**src/rtl/fetch_stage_ifid_pkg.sv**
```systemverilog
// Core-wide fetch constants: datapath widths, PC step, bubble encoding and reset vector.
package fetch_stage_ifid_pkg;

  localparam int unsigned ADDR_W  = 64;
  localparam int unsigned INSTR_W = 32;
  localparam int unsigned PC_INCR = 4;

  localparam logic [INSTR_W-1:0] NOP_INSTR = 32'h0000_0013;
  localparam logic [ADDR_W-1:0]  RESET_PC  = 64'h0;

endpackage

```
**src/rtl/if_id_reg.sv**
```systemverilog
// IF/ID pipeline register: captures pc/instr when enabled, loads a bubble on flush or reset.
module if_id_reg
  import fetch_stage_ifid_pkg::*;
#(
  parameter int unsigned         AW  = ADDR_W,
  parameter int unsigned         IW  = INSTR_W,
  parameter logic [INSTR_W-1:0]  NOP = NOP_INSTR
) (
  input  logic          clk,
  input  logic          reset,
  input  logic          en,
  input  logic          flush,
  input  logic [AW-1:0] pc_in,
  input  logic [IW-1:0] instr_in,
  output logic [AW-1:0] if_id_pc,
  output logic [IW-1:0] if_id_instr,
  output logic          if_id_valid
);

  logic [AW-1:0] pc_q;
  logic [IW-1:0] instr_q;
  logic          valid_q;

  // Flush beats enable, so a redirect during a stall still inserts a bubble.
  always_ff @(posedge clk) begin
    if (reset || flush) begin
      pc_q    <= '0;
      instr_q <= NOP[IW-1:0];
      valid_q <= 1'b0;
    end else if (en) begin
      pc_q    <= pc_in;
      instr_q <= instr_in;
      valid_q <= 1'b1;
    end
  end

  assign if_id_pc    = pc_q;
  assign if_id_instr = instr_q;
  assign if_id_valid = valid_q;

endmodule

```
**src/rtl/fetch_stage_ifid.sv**
```systemverilog
// Instruction-fetch stage: PC register, next-PC selection, misalign flag, fetch counter and IF/ID.
module fetch_stage_ifid
  import fetch_stage_ifid_pkg::*;
#(
  parameter int unsigned              ADDR_W    = fetch_stage_ifid_pkg::ADDR_W,
  parameter int unsigned              INSTR_W   = fetch_stage_ifid_pkg::INSTR_W,
  parameter logic [ADDR_W-1:0]        RESET_PC  = fetch_stage_ifid_pkg::RESET_PC,
  parameter logic [INSTR_W-1:0]       NOP_INSTR = fetch_stage_ifid_pkg::NOP_INSTR,
  parameter int unsigned              CNT_W     = 32
) (
  input  logic               clk,
  input  logic               reset,
  output logic [ADDR_W-1:0]  Inst_Address,
  input  logic [INSTR_W-1:0] Instruction,
  input  logic               stall,
  input  logic               redirect,
  input  logic [ADDR_W-1:0]  redirect_target,
  output logic [ADDR_W-1:0]  if_id_pc,
  output logic [INSTR_W-1:0] if_id_instr,
  output logic               if_id_valid,
  output logic               misalign_fault,
  output logic [CNT_W-1:0]   fetch_count
);

  localparam logic [ADDR_W-1:0] INCR = ADDR_W'(PC_INCR);

  logic [ADDR_W-1:0] pc_q, pc_d;
  logic              fault_q, fault_d;
  logic [CNT_W-1:0]  cnt_q, cnt_d;

  always_comb begin
    pc_d    = pc_q;
    fault_d = fault_q;
    cnt_d   = cnt_q;
    if (redirect) begin
      pc_d = {redirect_target[ADDR_W-1:2], 2'b00};
      if (redirect_target[1:0] != 2'b00) fault_d = 1'b1;
    end else if (!stall) begin
      pc_d  = pc_q + INCR;
      cnt_d = cnt_q + CNT_W'(1);
    end
  end

  always_ff @(posedge clk) begin
    if (reset) begin
      pc_q    <= RESET_PC;
      fault_q <= 1'b0;
      cnt_q   <= '0;
    end else begin
      pc_q    <= pc_d;
      fault_q <= fault_d;
      cnt_q   <= cnt_d;
    end
  end

  assign Inst_Address   = pc_q;
  assign misalign_fault = fault_q;
  assign fetch_count    = cnt_q;

  if_id_reg #(
    .AW  (ADDR_W),
    .IW  (INSTR_W),
    .NOP (NOP_INSTR)
  ) u_if_id (
    .clk         (clk),
    .reset       (reset),
    .en          (!stall),
    .flush       (redirect),
    .pc_in       (pc_q),
    .instr_in    (Instruction),
    .if_id_pc    (if_id_pc),
    .if_id_instr (if_id_instr),
    .if_id_valid (if_id_valid)
  );

endmodule

```
**config.mk**
```make
export PLATFORM = ihp-sg13g2
export DESIGN_NAME = fetch_stage_ifid
export DESIGN_NICKNAME = d
export VERILOG_FILES = /design/src/rtl/fetch_stage_ifid_pkg.sv /design/src/rtl/if_id_reg.sv /design/src/rtl/fetch_stage_ifid.sv
export SDC_FILE = /design/constraint.sdc
export NUM_CORES = 1
export LEC_CHECK = 0
export BUFFER_PORTS_ARGS = -buffer_cell sg13g2_buf_1
export CORE_MARGIN = 22
export CORE_UTILIZATION = 51
export CTS_CLUSTER_SIZE = 7
export DETAILED_ROUTE_END_ITERATION = 7
export GPL_ROUTABILITY_DRIVEN = 0
export PLACE_DENSITY = 0.89
export SLEW_MARGIN = 10
export SYNTH_ARGS = -nofsm -noshare
export SYNTH_HDL_FRONTEND = slang
export SYNTH_SLANG_ARGS = --single-unit
export TNS_END_PERCENT = 5
```
**constraint.sdc**
```tcl
create_clock -name clk -period 1.7 [get_ports clk]
set_clock_uncertainty 0.1 [all_clocks]
set_input_delay 0.085 -clock clk [delete_from_list [all_inputs] [get_ports clk]]
set_output_delay 0.085 -clock clk [all_outputs]
set_load 0.02 [all_outputs]
```
**ihp-sg13g2_excerpts/config.mk**
```make
# Excerpt of ihp-sg13g2/config.mk
# A value set with ?= is a default, which the design's own settings replace.
export DONT_USE_CELLS += \
sg13g2_lgcp_1 \
sg13g2_sighold \
sg13g2_slgcp_1 \
sg13g2_dfrbp_2
export CORE_MARGIN ?= 17.5
export PLACE_DENSITY ?= 0.65
export MIN_ROUTING_LAYER    ?= Metal2
export MAX_ROUTING_LAYER    ?= Metal5
```
**ihp-sg13g2_excerpts/tech.lef**
```lef
# Excerpt of ihp-sg13g2/lef/sg13g2_tech.lef
LAYER Metal2
  TYPE ROUTING ;
  DIRECTION VERTICAL ;
  PITCH 0.48 ;
  WIDTH 0.20 ;
END Metal2
LAYER Metal3
  TYPE ROUTING ;
  DIRECTION HORIZONTAL ;
  PITCH 0.42 ;
  WIDTH 0.20 ;
END Metal3
LAYER Metal4
  TYPE ROUTING ;
  DIRECTION VERTICAL ;
  PITCH 0.48 ;
  WIDTH 0.20 ;
END Metal4
LAYER Metal5
  TYPE ROUTING ;
  DIRECTION HORIZONTAL ;
  PITCH 0.42 ;
  WIDTH 0.20 ;
END Metal5
# Excerpt of ihp-sg13g2/lef/sg13g2_stdcell.lef
SITE CoreSite
  CLASS CORE ;
  SIZE 0.48 BY 3.78 ;
END CoreSite
```
**ihp-sg13g2_excerpts/setRC.tcl**
```tcl
# Excerpt of ihp-sg13g2/setRC.tcl
# kohm/um and pF/um, for estimates until the routed wires are extracted.
set_layer_rc -layer Metal2 -resistance 2.53519E-03 -capacitance 1.69121E-04
set_layer_rc -layer Metal3 -resistance 1.54329E-03 -capacitance 1.82832E-04
set_layer_rc -layer Metal4 -resistance 6.31424E-04 -capacitance 1.66454E-04
set_layer_rc -layer Metal5 -resistance 6.84051E-04 -capacitance 8.57431E-05
set_wire_rc -signal -resistance 2.07259E-03 -capacitance 1.73072E-04
set_wire_rc -clock -resistance 2.48603E-03 -capacitance 1.44812E-04
```
**ihp-sg13g2_excerpts/cells.lib**
```liberty
/* Excerpt of the cell library that the flow read, with its values unchanged. Cells: for some kinds
   of gate, the type with the most instances after synthesis of the first run. It also covers part
   of the worst setup path after synthesis of the first run. Some of that path's arcs have their
   delay table, with only the index points near the path's slews and loads. Where several tables fit
   an arc's edges, the slowest sets its delay; tables that set no delay on this path are left out.
   Other cells, attributes and tables are omitted. */
/* ihp-sg13g2/lib/sg13g2_stdcell_typ_1p20V_25C.lib */
library (sg13g2_stdcell_typ_1p20V_25C) {
  delay_model : table_lookup;
  capacitive_load_unit (1,pf);
  leakage_power_unit : "1pW";
  time_unit : "1ns";
  voltage_unit : "1V";
  nom_temperature : 25;
  nom_voltage : 1.2;
  operating_conditions (sg13g2_stdcell_typ_1p20V_25C) {
    process : 1;
    temperature : 25;
    voltage : 1.2;
  }
  lu_table_template (TIMING_DELAY_7x7ds1) {
    variable_1 : input_net_transition;
    variable_2 : total_output_net_capacitance;
  }
  cell (sg13g2_a21oi_1) {
    area : 9.072;
    cell_leakage_power : 114.477;
    pin (Y) {
      direction : "output";
      function : "!((A1*A2)+B1)";
      max_capacitance : 0.3;
    }
    pin (A1) {
      direction : "input";
      capacitance : 0.00301392;
    }
    pin (A2) {
      direction : "input";
      capacitance : 0.00304949;
    }
    pin (B1) {
      direction : "input";
      capacitance : 0.00287829;
    }
  }
  cell (sg13g2_and3_2) {
    area : 12.7008;
    pin (X) {
      direction : "output";
      function : "(A*B*C)";
      max_capacitance : 0.6;
      timing () {
        related_pin : "C";
        timing_sense : positive_unate;
        timing_type : combinational;
        cell_rise (TIMING_DELAY_7x7ds1) {
          index_1 ("0.0186, 0.0966");
          index_2 ("0.001, 0.0468");
          values ( \
            "0.125011, 0.213921", \
            "0.155033, 0.24422" \
          );
        }
      }
    }
    pin (A) {
      direction : "input";
      capacitance : 0.00255446;
    }
    pin (B) {
      direction : "input";
      capacitance : 0.00252396;
    }
    pin (C) {
      direction : "input";
      capacitance : 0.00252784;
    }
  }
  cell (sg13g2_buf_1) {
    area : 7.2576;
    pin (X) {
      direction : "output";
      function : "A";
      max_capacitance : 0.3;
      timing () {
        related_pin : "A";
        timing_sense : positive_unate;
        timing_type : combinational;
        cell_fall (TIMING_DELAY_7x7ds1) {
          index_1 ("0.0186, 0.0966, 0.174");
          index_2 ("0.001, 0.0234, 0.039");
          values ( \
            "0.0526983, 0.107891, 0.142774", \
            "0.0854813, 0.142136, 0.177085", \
            "0.105421, 0.163464, 0.198522" \
          );
        }
      }
    }
    pin (A) {
      direction : "input";
      capacitance : 0.00226339;
    }
  }
  cell (sg13g2_dfrbpq_1) {
    area : 48.9888;
    cell_leakage_power : 510.516;
    pin (Q) {
      direction : "output";
      function : "IQ";
      max_capacitance : 0.3;
      timing () {
        related_pin : "CLK";
        timing_sense : non_unate;
        timing_type : rising_edge;
        cell_rise (TIMING_DELAY_7x7ds1) {
          index_1 ("0.0186, 0.0966");
          index_2 ("0.001, 0.0234, 0.039");
          values ( \
            "0.156312, 0.221556, 0.264872", \
            "0.193883, 0.259702, 0.303134" \
          );
        }
      }
    }
    pin (CLK) {
      direction : "input";
      capacitance : 0.00276968;
    }
    pin (D) {
      direction : "input";
      capacitance : 0.00141962;
    }
    pin (RESET_B) {
      direction : "input";
      capacitance : 0.00508666;
    }
    ff (IQ,IQN) {
      clear : "RESET_B'";
      clocked_on : "CLK";
      next_state : "D";
    }
  }
  cell (sg13g2_nand2_1) {
    area : 7.2576;
    cell_leakage_power : 81.2456;
    pin (Y) {
      direction : "output";
      function : "!(A*B)";
      max_capacitance : 0.3;
    }
    pin (A) {
      direction : "input";
      capacitance : 0.00288593;
    }
    pin (B) {
      direction : "input";
      capacitance : 0.00297812;
    }
  }
  cell (sg13g2_nand4_1) {
    area : 10.8864;
    pin (Y) {
      direction : "output";
      function : "!(A*B*C*D)";
      max_capacitance : 0.3;
      timing () {
        related_pin : "C";
        timing_sense : negative_unate;
        timing_type : combinational;
        cell_fall (TIMING_DELAY_7x7ds1) {
          index_1 ("0.0186, 0.0966, 0.174");
          index_2 ("0.001, 0.0234, 0.039");
          values ( \
            "0.0791897, 0.257114, 0.379621", \
            "0.10484, 0.287102, 0.410026", \
            "0.122763, 0.31317, 0.436788" \
          );
        }
      }
    }
    pin (A) {
      direction : "input";
      capacitance : 0.00287103;
    }
    pin (B) {
      direction : "input";
      capacitance : 0.00301034;
    }
    pin (C) {
      direction : "input";
      capacitance : 0.00302907;
    }
    pin (D) {
      direction : "input";
      capacitance : 0.00299934;
    }
  }
  cell (sg13g2_nor2_1) {
    area : 7.2576;
    cell_leakage_power : 82.9235;
    pin (Y) {
      direction : "output";
      function : "!(A+B)";
      max_capacitance : 0.3;
    }
    pin (A) {
      direction : "input";
      capacitance : 0.00304068;
    }
    pin (B) {
      direction : "input";
      capacitance : 0.00291906;
    }
  }
  cell (sg13g2_nor3_1) {
    area : 9.072;
    pin (Y) {
      direction : "output";
      function : "!(A+B+C)";
      max_capacitance : 0.3;
      timing () {
        related_pin : "C";
        timing_sense : negative_unate;
        timing_type : combinational;
        cell_rise (TIMING_DELAY_7x7ds1) {
          index_1 ("0.0186, 0.0966");
          index_2 ("0.001, 0.0234, 0.039");
          values ( \
            "0.05497, 0.255903, 0.392517", \
            "0.079928, 0.28532, 0.42247" \
          );
        }
      }
    }
    pin (A) {
      direction : "input";
      capacitance : 0.00301098;
    }
    pin (B) {
      direction : "input";
      capacitance : 0.00302226;
    }
    pin (C) {
      direction : "input";
      capacitance : 0.00289876;
    }
  }
  cell (sg13g2_xnor2_1) {
    area : 14.5152;
    cell_leakage_power : 194.767;
    pin (Y) {
      direction : "output";
      function : "!(A^B)";
      max_capacitance : 0.3;
    }
    pin (A) {
      direction : "input";
      capacitance : 0.00562179;
    }
    pin (B) {
      direction : "input";
      capacitance : 0.00508831;
    }
  }
  cell (sg13g2_xor2_1) {
    area : 14.5152;
    pin (X) {
      direction : "output";
      function : "(A^B)";
      max_capacitance : 0.3;
      timing () {
        related_pin : "B";
        timing_sense : positive_unate;
        timing_type : combinational;
        when : "!A";
        cell_fall (TIMING_DELAY_7x7ds1) {
          index_1 ("0.0966, 0.174, 0.3294");
          index_2 ("0.001, 0.0234");
          values ( \
            "0.112178, 0.174534", \
            "0.133433, 0.197358", \
            "0.163567, 0.230612" \
          );
        }
      }
    }
    pin (A) {
      direction : "input";
      capacitance : 0.00574527;
    }
    pin (B) {
      direction : "input";
      capacitance : 0.00513561;
    }
  }
}
```
* After elaboration in Yosys (flattened, before gate mapping)
Cells that the tools add are included.
Operators by class: add/sub/neg operators 2, eq/ne operators 1, muxes and demuxes 2, bitwise logic cells 2, reductions and logical operators 5
Operators by type and width (count):
- 64-bit two-way mux | 2
- 64-bit by 3-bit adder with 64-bit output, second input constant | 1
- 32-bit by 1-bit adder with 32-bit output, second input constant | 1
- 2-bit AND reduction | 2
- 2-bit by 1-bit != test with 1-bit output, second input constant | 1
- 1-bit inverter | 2
- 2-bit nonzero test | 1
- 2-bit OR reduction | 1
- 1-bit logical OR | 1
Word-level totals: flip-flop bits (word level) 194, bits of input ports 100, logic and storage cells 19

* Logic depth before layout (Yosys ltp)
Gate-level depths: netlist of the first run.
depth after elaboration 3, gate-level depth with buffers 10, mapped depth without buffers 6

* By module
From an unflattened synthesis of the first run, not the netlist that was laid out.
Second synthesis, totals: cell total of the unflattened synthesis 1067, area total of the unflattened synthesis 18066.0 µm²
Modules (own cells, without submodules):
- fetch_stage_ifid | instances 1, cells an instance 645, area each 9953.8 µm², sequential area each 4653.9 µm²
- if_id_reg | instances 1, cells an instance 422, area each 8112.2 µm², sequential area each 4751.9 µm²

* Least setup slack after synthesis of the first run
Ideal clock, no wire load.
path type reg-to-reg, start point reg pc_q[3] (netlist: Inst_Address[3]), end point reg pc_q[44] (netlist: Inst_Address[44]), setup time 0.124 ns, data arrival time 1.367 ns, required time 1.476 ns, setup slack 0.109 ns, cell stages (with the launch flop) 11, path buffers 4, clock period less this slack 1.591 ns, cells stage by stage dfrbpq_1 buf_2 nand4_1 buf_1 nor3_1 buf_2 and3_2 buf_2 nand4_1 xor2_1 a21oi_1
Between the ends: longest elaborated chain between the ends 3
Ends and longest elaborated chain:
- start, declared | line fetch_stage_ifid.sv:27 | logic [ADDR_W-1:0] pc_q, pc_d;
- start signal, assigned | line fetch_stage_ifid.sv:50 | pc_q <= pc_d;
- 64-bit by 3-bit adder with 64-bit output | line fetch_stage_ifid.sv:39 | pc_d = pc_q + INCR;
- 64-bit two-way mux | line fetch_stage_ifid.sv:38 | end else if (!stall) begin
- 64-bit two-way mux | line fetch_stage_ifid.sv:35 | if (redirect) begin
Every way passes these cells. The select of a mux whose other input is x is not followed. A chain may end at the register's enable or synchronous reset.

* Worst setup path after layout of the first run
start point reg pc_q[9] (netlist: Inst_Address[9]), end point reg pc_q[43] (netlist: Inst_Address[43])
Same word-level chain as after synthesis.

* Use of the excerpt's cells after synthesis of the first run
Instances and area:
- dfrbpq_1 | count 190, area 9307.9 µm²
- a21oi_1 | count 147, area 1333.6 µm²
- nand2_1 | count 138, area 1001.5 µm²
- nor2_1 | count 81, area 587.9 µm²
- xnor2_1 | count 69, area 1001.5 µm²
- buf_1 | count 69, area 500.8 µm²
- nor3_1 | count 31, area 281.2 µm²
- nand4_1 | count 27, area 293.9 µm²
- xor2_1 | count 19, area 275.8 µm²
- and3_2 | count 1, area 12.7 µm²
- other types (20) | count 249, area 2329.7 µm²
- all cells | count 1021, area 16926.5 µm²

* Worst setup path after synthesis of the first run, arc by arc
Ideal clock, no wire load.
Launch: path type reg-to-reg, clock arrival at the launching flip-flop 0.0000 ns
Arc by arc:
- dfrbpq_1 | timing arc CLK->Q, edges rise->rise, input transition 0.0000 ns, fanout 2, load capacitance 0.0227 pF, cell delay 0.2103 ns
- buf_2 | timing arc A->X, edges rise->rise, input transition 0.1003 ns, fanout 6, load capacitance 0.0201 pF, cell delay 0.1244 ns
- nand4_1 | timing arc B->Y, edges rise->fall, input transition 0.0546 ns, fanout 1, load capacitance 0.0022 pF, cell delay 0.0931 ns
- buf_1 | timing arc A->X, edges fall->fall, input transition 0.0793 ns, fanout 4, load capacitance 0.0171 pF, cell delay 0.1186 ns
- nor3_1 | timing arc C->Y, edges fall->rise, input transition 0.0622 ns, fanout 1, load capacitance 0.0027 pF, cell delay 0.0840 ns
- buf_2 | timing arc A->X, edges rise->rise, input transition 0.0847 ns, fanout 10, load capacitance 0.0326 pF, cell delay 0.1368 ns
- and3_2 | timing arc C->X, edges rise->rise, input transition 0.0776 ns, fanout 3, load capacitance 0.0089 pF, cell delay 0.1631 ns
- buf_2 | timing arc A->X, edges rise->rise, input transition 0.0504 ns, fanout 10, load capacitance 0.0294 pF, cell delay 0.1151 ns
- nand4_1 | timing arc C->Y, edges rise->fall, input transition 0.0709 ns, fanout 1, load capacitance 0.0050 pF, cell delay 0.1291 ns
- xor2_1 | timing arc B->X, edges fall->fall, input transition 0.1113 ns, fanout 1, load capacitance 0.0030 pF, cell delay 0.1218 ns
- a21oi_1 | timing arc A2->Y, edges fall->rise, input transition 0.0551 ns, fanout 1, load capacitance 0.0014 pF, cell delay 0.0706 ns
End of the path: data arrival time 1.3669 ns, required time 1.4763 ns, setup slack 0.1094 ns

==> flow_summary.ini, run 1 <==
[synthesis]
synthCells = 1021
synthSimpleGateAreaFrac_pct = 22.6
synth_top_area_share_pct = 55.0
yosysSeqAreaShare_pct = 55.0
synth_compound_area_share_pct = 10.2
syn_area_um2 = 16900
yosysMostFrequentCell = dfrbpq_1
synth_top_area_cell = dfrbpq_1
synth_mux_area_share_pct = 0
synthTopCellsByArea = dfrbpq_1, a21oi_1, nand2_1, xnor2_1, nand2b_1
synth_comb_area_leader = simple AND/OR/NAND/NOR gates
synth-xor-area-share_pct = 7.55
synth_seq_cells = 190
synth_ff_type = dfrbpq_1
yosys.cell_types.count = 30
synth_common_cells = dfrbpq_1, a21oi_1, nand2_1
postSynthAreaPerCell_um2 = 16.6
ys.warnings.count = 1

[timing]
setup_viol = 3
min_period_over_period_pct = 103
hold_viol_final = 0
drv_slew = 0
max_freq_mhz = 571
finalWorstSetupSlack_ps = -51.2
rsz0062_at_grt = yes
finalCriticalPeriod_ps = 1750
tightest_slew_ps = 422
drv_fanout = 1
slew_headroom_pct = 83.2

[clocking]
clock_sinks = 190
clkTransAtPathRegs_ps = 30
cts_buffers = 49
insertion_delay_ps = 380
cts_tree = built
htreeDepth = 5
clockBufferDepth = 3
ctsRootBufferMaster = buf_8

[worst_setup_path]
startpoint_type = flop
cp.required_ps = 1830
path_class = flop to flop
critPathSlowestCell = dfrbpq_1
max_stage_delay_ps = 240
crit_path_end_kind = flop
path_cells = nand3_1 -> nor4_2 -> buf_2 -> and3_2 -> buf_1 -> nand3_1 -> xor2_1 -> a21oi_1
critPathMaxFanout = 6
critPathMostFrequentCell = nand3_1
cp.arrival_ps = 1880

[power_and_ir_drop]
p_int_w = 0.00938
pwr-share-comb_pct = 7.5
pwr-share-clk_pct = 37.3
p_seq_share_pct = 55.2
p_leak_nw = 737
power_density_nw_per_um2 = 475
total_power_w = 0.0114
vdd_drop_max_uv = 21400
p_sw_share_pct = 18.1
switching_power_w = 0.00207

[drt]
wl_per_cell_um = 29.2
remaining_drc_errors = 0
dr.pass1.iters = 5
drt_iter0_markers = 853
final_antenna_net_count = 0
via_per_inst = 5.76
num_vias = 9853
routed_wl_mm = 50.0

[layout]
fillerInstances = 1353
nNetsFinal = 1811
drive_gt1_share_pct = 4.85
fin_area_um2 = 24100
utilization_pct = 73.0
diodes = 0
area_growth_pct = 42.3
fin_cells = 1711

[run]
maxCapViolations = 0

[hold_path]
hp-class = primary input to flop

[global_route]
grt_first_pass_wirelength_mm = 73.1
grt.overflow.total = 0
antenna_found_initial = 0
grt_max_degree = 17
grt_usage_pct = 12.7
grt_pass1_vias = 9604

[place]
placed_area_um2 = 20800
port_buffers = 289
dp_cells = 1545
place_hpwl_mm = 34.2

[die]
rows = 48
die-area_um2 = 51200
initial_core_util_pct = 51.3
die_h_um = 226
fp.dieW_um = 226
design.core.area_um2 = 33000
tapcell.inserted = 0
io_pins = 294

[status]
violations = max-fanout violations, negative setup slack
status = finished, violations left
[cell usage in the layout, fill, tap and decap left out, drive strengths merged, types with 3 or more instances in the layout]
cell         Yosys  final
nor2b            3      3
nor2            81     81
and2             9      9
o21ai           39     39
xnor2           69     69
nor3            32     32
nor4            17     17
inv             27     29
nand3           27     27
nand4           27     27
dlygate4sd3      0    104
nand2b          96     96
xor2            19     19
and3             7      7
buf             81    473
tielo            1      4
dfrbpq         190    190
nand2          138    138
tiehi            1    190
a21oi          147    147
and4             5      5
[sequential cells by signal, summed over array words and instances, names as in the netlist]
signal / count
u_if_id.if_id_pc: 62
Inst_Address: 62
u_if_id.if_id_instr: 32
u_if_id.if_id_valid: 1
fetch_count: 32
misalign_fault: 1
[power groups by stage]
| stage | registers, W | logic [W] | clock network, W |
|---|---|---|---|
| final | 0.00631 | 0.000863 | 0.00427 |
| after detailed placement | 0.00636 | 0.000664 | 0 |
| after global placement | 0.00635 | 0.000651 | 0 |
| after global routing | 0.00632 | 0.000936 | 0.00447 |
| after CTS | 0.00630 | 0.000822 | 0.00421 |
| after floorplan | 0.00642 | 0.000321 | 0 |
[final cells by class]
| type | instances | area, um2 | share of cell area, % |
|---|---|---|---|
| Timing Repair Buffer | 528 | 4850 | 20.1 |
| Sequential cell | 190 | 9310 | 38.7 |
| Tie cell | 194 | 1410 | 5.84 |
| Multi-Input combinational cell | 721 | 6850 | 28.5 |
| Clock inverter | 2 | 10.9 | 0.0452 |
| Clock buffer | 49 | 1500 | 6.24 |
| Inverter | 27 | 147 | 0.610 |
[worst max-delay path: cells and delay by family, from the launching register on]
kind / cells / cell delay, ps
buffers and inverters: 2 / 270
and+or+nand+nor: 4 / 720
AOI/OAI and AO/OA: 1 / 130
xor gates and xnor gates: 1 / 150
DFF: 1 / 240
[cells by family (layout without fill, tap and decap cells)]
kind of cell / Yosys count / count (layout)
other: 2 / 194
DFF: 190 / 190
and+or+nand+nor: 444 / 444
AOI/OAI and AO/OA: 189 / 189
buffers and inverters: 108 / 606
xor gates and xnor gates: 88 / 88
[worst paths after layout]
| kind | to | depth (start not counted) | from | slack [ps] |
|---|---|---|---|---|
| setup / recovery | Inst_Address[43] | 8 | Inst_Address[9] | -50 |
| hold / removal | fetch_count[1] | 6 | stall | 60 |
| setup reg to reg | Inst_Address[43] | 8 | Inst_Address[9] | -50 |
| hold reg to reg | u_if_id.if_id_valid | 2 | u_if_id.if_id_valid | 190 |
[metrics by stage]
stage	setup WS, ps	TNS, ps	hold WS, ps
global placement	120	0	158
detailed placement	84.1	0	160
CTS	16.2	0	51.4
global route	-142	-488	61.2
floorplan	109	0	94.9
finish	-51.2	-75.0	63.2
[repair_timing]
action | 4_1_cts | 5_1_grt
endpoints found under the setup margin | 4 | 32
setup buffers | 1 | 10
resized for setup | 1 | 11
endpoints found under the hold margin | 97 | 0
hold buffers | 104 | 0
pin swaps | 1 | 10
[metal layers]
metal   global-route usage [%]  share of wire (%)  wire [um]
Metal5                       0                  0          0
Metal4                    2.03                 10       5140
Metal3                    17.9                 41      20300
Metal2                    32.7                 49      24600
Power figures use the tool's default switching activity.
==> run 2: changes to the inputs <==
- ABC_AREA: unset -> 1
- PLACE_DENSITY: 0.89 -> 0.9
==> run 2 against run 1 <==
  * The flow still finishes with violations (max-fanout violations, negative setup slack)
  * Largest cell class unchanged
  * Via count grew 13%
  * Register-to-register slack lost 760 ps
  * Largest power group unchanged
  * Critical path type unchanged
  * Die area shrank 1.9%
  * Hold slack lost 13 ps
  * Synthesized cell count grew 2.7%
  * Combinational power grew 11%
  * Highest routed layer is now Metal5
==> flow_summary.ini, run 2 <==
[status]
status = finished, violations left
violations = max-fanout violations, negative setup slack

[synthesis]
synthCells = 1049
postSynthAreaPerCell_um2 = 15.8
synthTopCellsByArea = dfrbpq_1, a21oi_1, o21ai_1, inv_1, a22oi_1
synth_common_cells = dfrbpq_1, a21oi_1, inv_1
synth_seq_cells = 190
synth_top_area_share_pct = 56.3
ys.warnings.count = 1
synth_top_area_cell = dfrbpq_1
syn_area_um2 = 16500
yosysSeqAreaShare_pct = 56.3
yosys.cell_types.count = 26
yosysMostFrequentCell = dfrbpq_1
synth_ff_type = dfrbpq_1

[worst_setup_path]
cp.arrival_ps = 2670
path_class = flop to flop
cp.required_ps = 1860
critPathMaxFanout = 6
startpoint_type = flop
crit_path_end_kind = flop

[power_and_ir_drop]
p_leak_nw = 652
vdd_drop_max_uv = 11600
power_density_nw_per_um2 = 470

[drt]
final_antenna_net_count = 0
wl_per_cell_um = 30.1
dr.pass1.iters = 4
via_per_inst = 5.99
num_vias = 11100
drt_iter0_markers = 941
routed_wl_mm = 55.7
remaining_drc_errors = 0

[layout]
final_cell_mix = buf_1, tiehi, dfrbpq_1
layout.cells.most_common = buf_1
nNetsFinal = 1953
area_growth_pct = 49.4
utilization_pct = 77.4
drive_gt1_share_pct = 7.61
diodes = 0

[hold_path]
hp-class = primary input to flop

[clocking]
ctsRootBufferMaster = buf_8
clkTransAtPathRegs_ps = 30
cts_buffers = 49
htreeDepth = 5
insertion_delay_ps = 380
clockBufferDepth = 3
clock_sinks = 190
cts_tree = built

[timing]
setup_viol = 58
drv_slew = 0
hold_viol_final = 0
tightest_slew_ps = 280
max_freq_mhz = 398
min_period_over_period_pct = 148
slew_headroom_pct = 88.8
totalNegativeSetupSlack_ps = -29880
finalWorstSetupSlack_ps = -814
finalCriticalPeriod_ps = 2510
rsz0062_at_grt = yes
drv_fanout = 1

[die]
die-area_um2 = 50200
design.core.area_um2 = 31900
fp.dieW_um = 224
die_h_um = 224
io_pins = 294
initial_core_util_pct = 51.8
tapcell.inserted = 0
rows = 47

[global_route]
grt.overflow.total = 0
grt_usage_pct = 14.1
grt_max_degree = 17
grt_pass1_vias = 10600
antenna_found_initial = 0
grt_first_pass_wirelength_mm = 80.8

[place]
port_buffers = 289
place_hpwl_mm = 35.7

[run]
maxCapViolations = 0
-- run 2: cell count changes after synthesis, moves of 11 or more --
cell      delta
a22oi_1     +59
nand2_1     -58
nand3_1     +27
nor2_1      -25
xor2_1      -18
xnor2_1     -62
nand2b_1    -87
a21oi_1     +22
nand4_1     -11
o21ai_1     +75
inv_1      +124
-- run 2: area by class of cell --
class / instances / area [um2]
sequential: 190 / 9320
fill: 1207 / 7210
multi-input combinational: 636 / 6010
timing repair buffer: 631 / 5580
clock buffer: 50 / 1510
tie: 194 / 1410
inverter: 151 / 844
clock inverter: 2 / 10.9
-- run 2: path summary, 6_finish.rpt --
kind	startpoint	endpoint	slack (ps)	depth (start not counted)
max	Inst_Address[4]	Inst_Address[63]	-810	18
min	stall	u_if_id.if_id_pc[7]	50	4
max reg2reg	Inst_Address[4]	Inst_Address[63]	-810	18
min reg2reg	u_if_id.if_id_pc[13]	u_if_id.if_id_pc[13]	190	2
-- run 2: what timing repair did --
item,in CTS,in global routing
endpoints found under the hold margin,96,2
hold buffers,97,2
resized for setup,32,30
pin swaps,14,19
setup buffers,15,12
setup endpoints to repair,58,62
-- run 2: stage by stage --
stage | std cells | hold WS (ps) | cell area, um2 | worst slack, ps | total power (W)
6_report | 1854 | 50.5 | 24700 | -814 | 0.0116
4_1_cts | 1841 | 11.9 | 24500 | -643 | 0.0114
3_5_place_dp | 1677 | 156 | 21100 | -769 | 0.00711
5_1_grt | 1854 | 37.3 | 24700 | -995 | 0.0119
3_3_place_gp | 1677 | 151 | 21100 | -624 | 0.00708
2_1_floorplan | 1241 | 84.3 | 17900 | -741 | 0.00678
-- run 2: routing by layer --
metal   wire, um  global-route usage (%)  vias up
Metal1         -                       -     5145
Metal4      6580                    2.87       14
Metal5        35                       0        -
Metal2     27800                    37.1     5205
Metal3     21300                    19.1      750
-- run 2: kinds of logic (layout without fill, tap and decap cells) --
logic type      after synthesis  count (layout)  synth area share, %
flops                       190             190                 56.3
simple gates                282             282                 14.9
xor+xnor                      8               8                0.703
other cells                   2             194               0.0879
buf+inv                     221             834                 8.26
compound gates              346             346                 19.7
-- run 2: power by group --
group          total (W)  switching (W)  internal, W
combinational   0.000961       0.000606     0.000354
sequential       0.00633      0.0000848      0.00624
clock            0.00430        0.00150      0.00281
-- run 2: critical path: stages (launching register included) --
cell and delay, ps:
dfrbpq_2 180, nand3_1 140, nor3_2 140, nand4_1 110
buf_4 110, nor3_2 120, nand4_1 120, buf_2 110
nor3_2 120, nand4_1 150, buf_2 130, nor3_2 110
nand4_1 140, buf_4 140, nor3_2 120, nand3_1 140
nand2_1 60, nand3_1 90, a21oi_1 80
==> run 3: changes to the inputs <==
- clock period: 1.7 -> 2.8 ns (I/O delays scaled with it)
==> run 3 against run 2 <==
  * The run ends with max-fanout violations unresolved
  * Sequential share of layout area up 1.9 points
  * Register-to-register slack better by 880 ps
  * Cell area down 4.9%
  * Power down 40%
  * Sequential power down 39%
==> flow_summary.ini, run 3 (synthesis results as in run 2) <==
[power_and_ir_drop]
p_sw_share_pct = 18.0
p_leak_nw = 705
power_density_nw_per_um2 = 295
p_int_w = 0.00568
total_power_w = 0.00693
pwr-share-comb_pct = 7.6
switching_power_w = 0.00125
pwr-share-clk_pct = 36.8
vdd_drop_max_uv = 8130
p_seq_share_pct = 55.5

[die]
initial_core_util_pct = 51.8
io_pins = 294
die_h_um = 224
design.core.area_um2 = 31900
fp.dieW_um = 224
rows = 47
die-area_um2 = 50200
tapcell.inserted = 0

[layout]
drive_gt1_share_pct = 4.35
area_growth_pct = 42.0
final_cell_mix = buf_1, dfrbpq_1, tiehi
fin_area_um2 = 23500
diodes = 0
utilization_pct = 73.6
layout.cells.most_common = buf_1
nNetsFinal = 1825

[global_route]
use_metal3_pct = 17.8
grt.overflow.total = 0
grt_pass1_vias = 9629
busiest_layer = Metal2
antenna_found_initial = 0
grt_first_pass_wirelength_mm = 73.8
grtUsagemetal2_pct = 34.4
use_metal4_pct = 1.17
grt_max_degree = 17
grt_usage_pct = 12.8

[timing]
finalWorstSetupSlack_ps = 66.9
tightest_slew_ps = 330
max_freq_mhz = 366
slew_headroom_pct = 86.8
drv_fanout = 1
finalCriticalPeriod_ps = 2730
min_period_over_period_pct = 97.6
holdWs_ps = 42.1
hold_viol_final = 0
setup_viol = 0
drv_slew = 0
rsz0062_at_grt = yes

[drt]
drt_iter0_markers = 749
wl_per_cell_um = 28.8
via_per_inst = 5.85
routed_wl_mm = 49.7
num_vias = 10100
dr.pass1.iters = 5
final_antenna_net_count = 0
remaining_drc_errors = 0

[worst_setup_path]
cp.arrival_ps = 2880
critPathMaxFanout = 4
max_stage_delay_ps = 210
crit_path_end_kind = flop
path_class = flop to flop
cp.required_ps = 2950
critPathMostFrequentCell = nor3_2
critPathSlowestCell = dfrbpq_1
path_cells = inv_1 -> nor3_2 -> nand4_1 -> nor3_2 -> nand4_1 -> nor3_2 -> nand4_1 -> buf_2 -> nor3_2 -> nand4_1 -> buf_2 -> nor3_2 -> nand3_1 -> nor3_2 -> and2_1 -> nor2_1 -> nor2_2
startpoint_type = flop

[hold_path]
hp-class = primary input to flop

[status]
violations = max-fanout violations
status = finished, violations left

[clocking]
ctsRootBufferMaster = buf_8
clkTransAtPathRegs_ps = 30
cts_buffers = 49
htreeDepth = 5
clockBufferDepth = 3
clock_sinks = 190
insertion_delay_ps = 370
cts_tree = built

[place]
pre_cts_slack_ps = -340
place_hpwl_mm = 34.5
placed_area_um2 = 20100
port_buffers = 289

[run]
maxCapViolations = 0
[run 3: cell types whose count changed in the layout (fill, tap and decap cells not counted), moves of 7 or more]
cell,change
dfrbpq_2,-7
nor2_1,+9
dfrbpq_1,+7
buf_1,-109
inv_2,-9
nand2_1,+9
nand2_2,-9
inv_1,+10
nor2_2,-9
buf_2,-14
[run 3: metal layers]
layer   wire length [um]  share of wire, %  vias up
Metal1                 -                 -     4880
Metal2             25800                52     4636
Metal3             19800                40      573
Metal4              4020               8.1        6
Metal5                28             0.056        -
[run 3: path summary, 6_finish.rpt]
| check | start | end | slack [ps] | cells after the start |
|---|---|---|---|---|
| worst max-delay path | fetch_count[2] | fetch_count[29] | 70 | 17 |
| worst min-delay path | stall | u_if_id.if_id_pc[7] | 40 | 3 |
| worst max register to register | fetch_count[2] | fetch_count[29] | 70 | 17 |
| worst min register to register | u_if_id.if_id_pc[57] | u_if_id.if_id_pc[57] | 190 | 2 |
[run 3: final cells by class]
class,instances,area (um2)
tie cells,194,1410
fillers,1305,8430
clock inverters,2,10.9
multi-input cells,636,5860
repair buffers,503,4550
flip-flops and latches,190,9310
inverters,151,822
clock buffers,49,1500
[run 3: metrics by stage]
step	cells	TNS, ps
finish	1725	0
CTS	1704	-4.24
global route	1725	-460
global placement	1552	-379
detailed placement	1552	-3490
floorplan	1241	0
[run 3: critical path, delay by kind of cell (launching register included)]
family	cells	cell delay (ps)
buffers and inverters	3	320
DFF	1	210
and+or+nand+nor	14	1980
[run 3: repair_timing]
item | 4_1_cts | 5_1_grt
setup buffers | 4 | 21
pin swaps | 3 | 15
hold buffers | 97 | 0
endpoints found under the hold margin | 95 | 0
setup endpoints to repair | 21 | 25
gates resized for setup | 1 | 6
[run 3: power by group through the flow]
stage | registers [W] | logic, W | clock network, W
final | 0.00385 | 0.000527 | 0.00255
after global routing | 0.00386 | 0.000575 | 0.00268
after CTS | 0.00385 | 0.000501 | 0.00255
after detailed placement | 0.00388 | 0.000414 | 0
after global placement | 0.00387 | 0.000403 | 0
after floorplan | 0.00392 | 0.000193 | 0
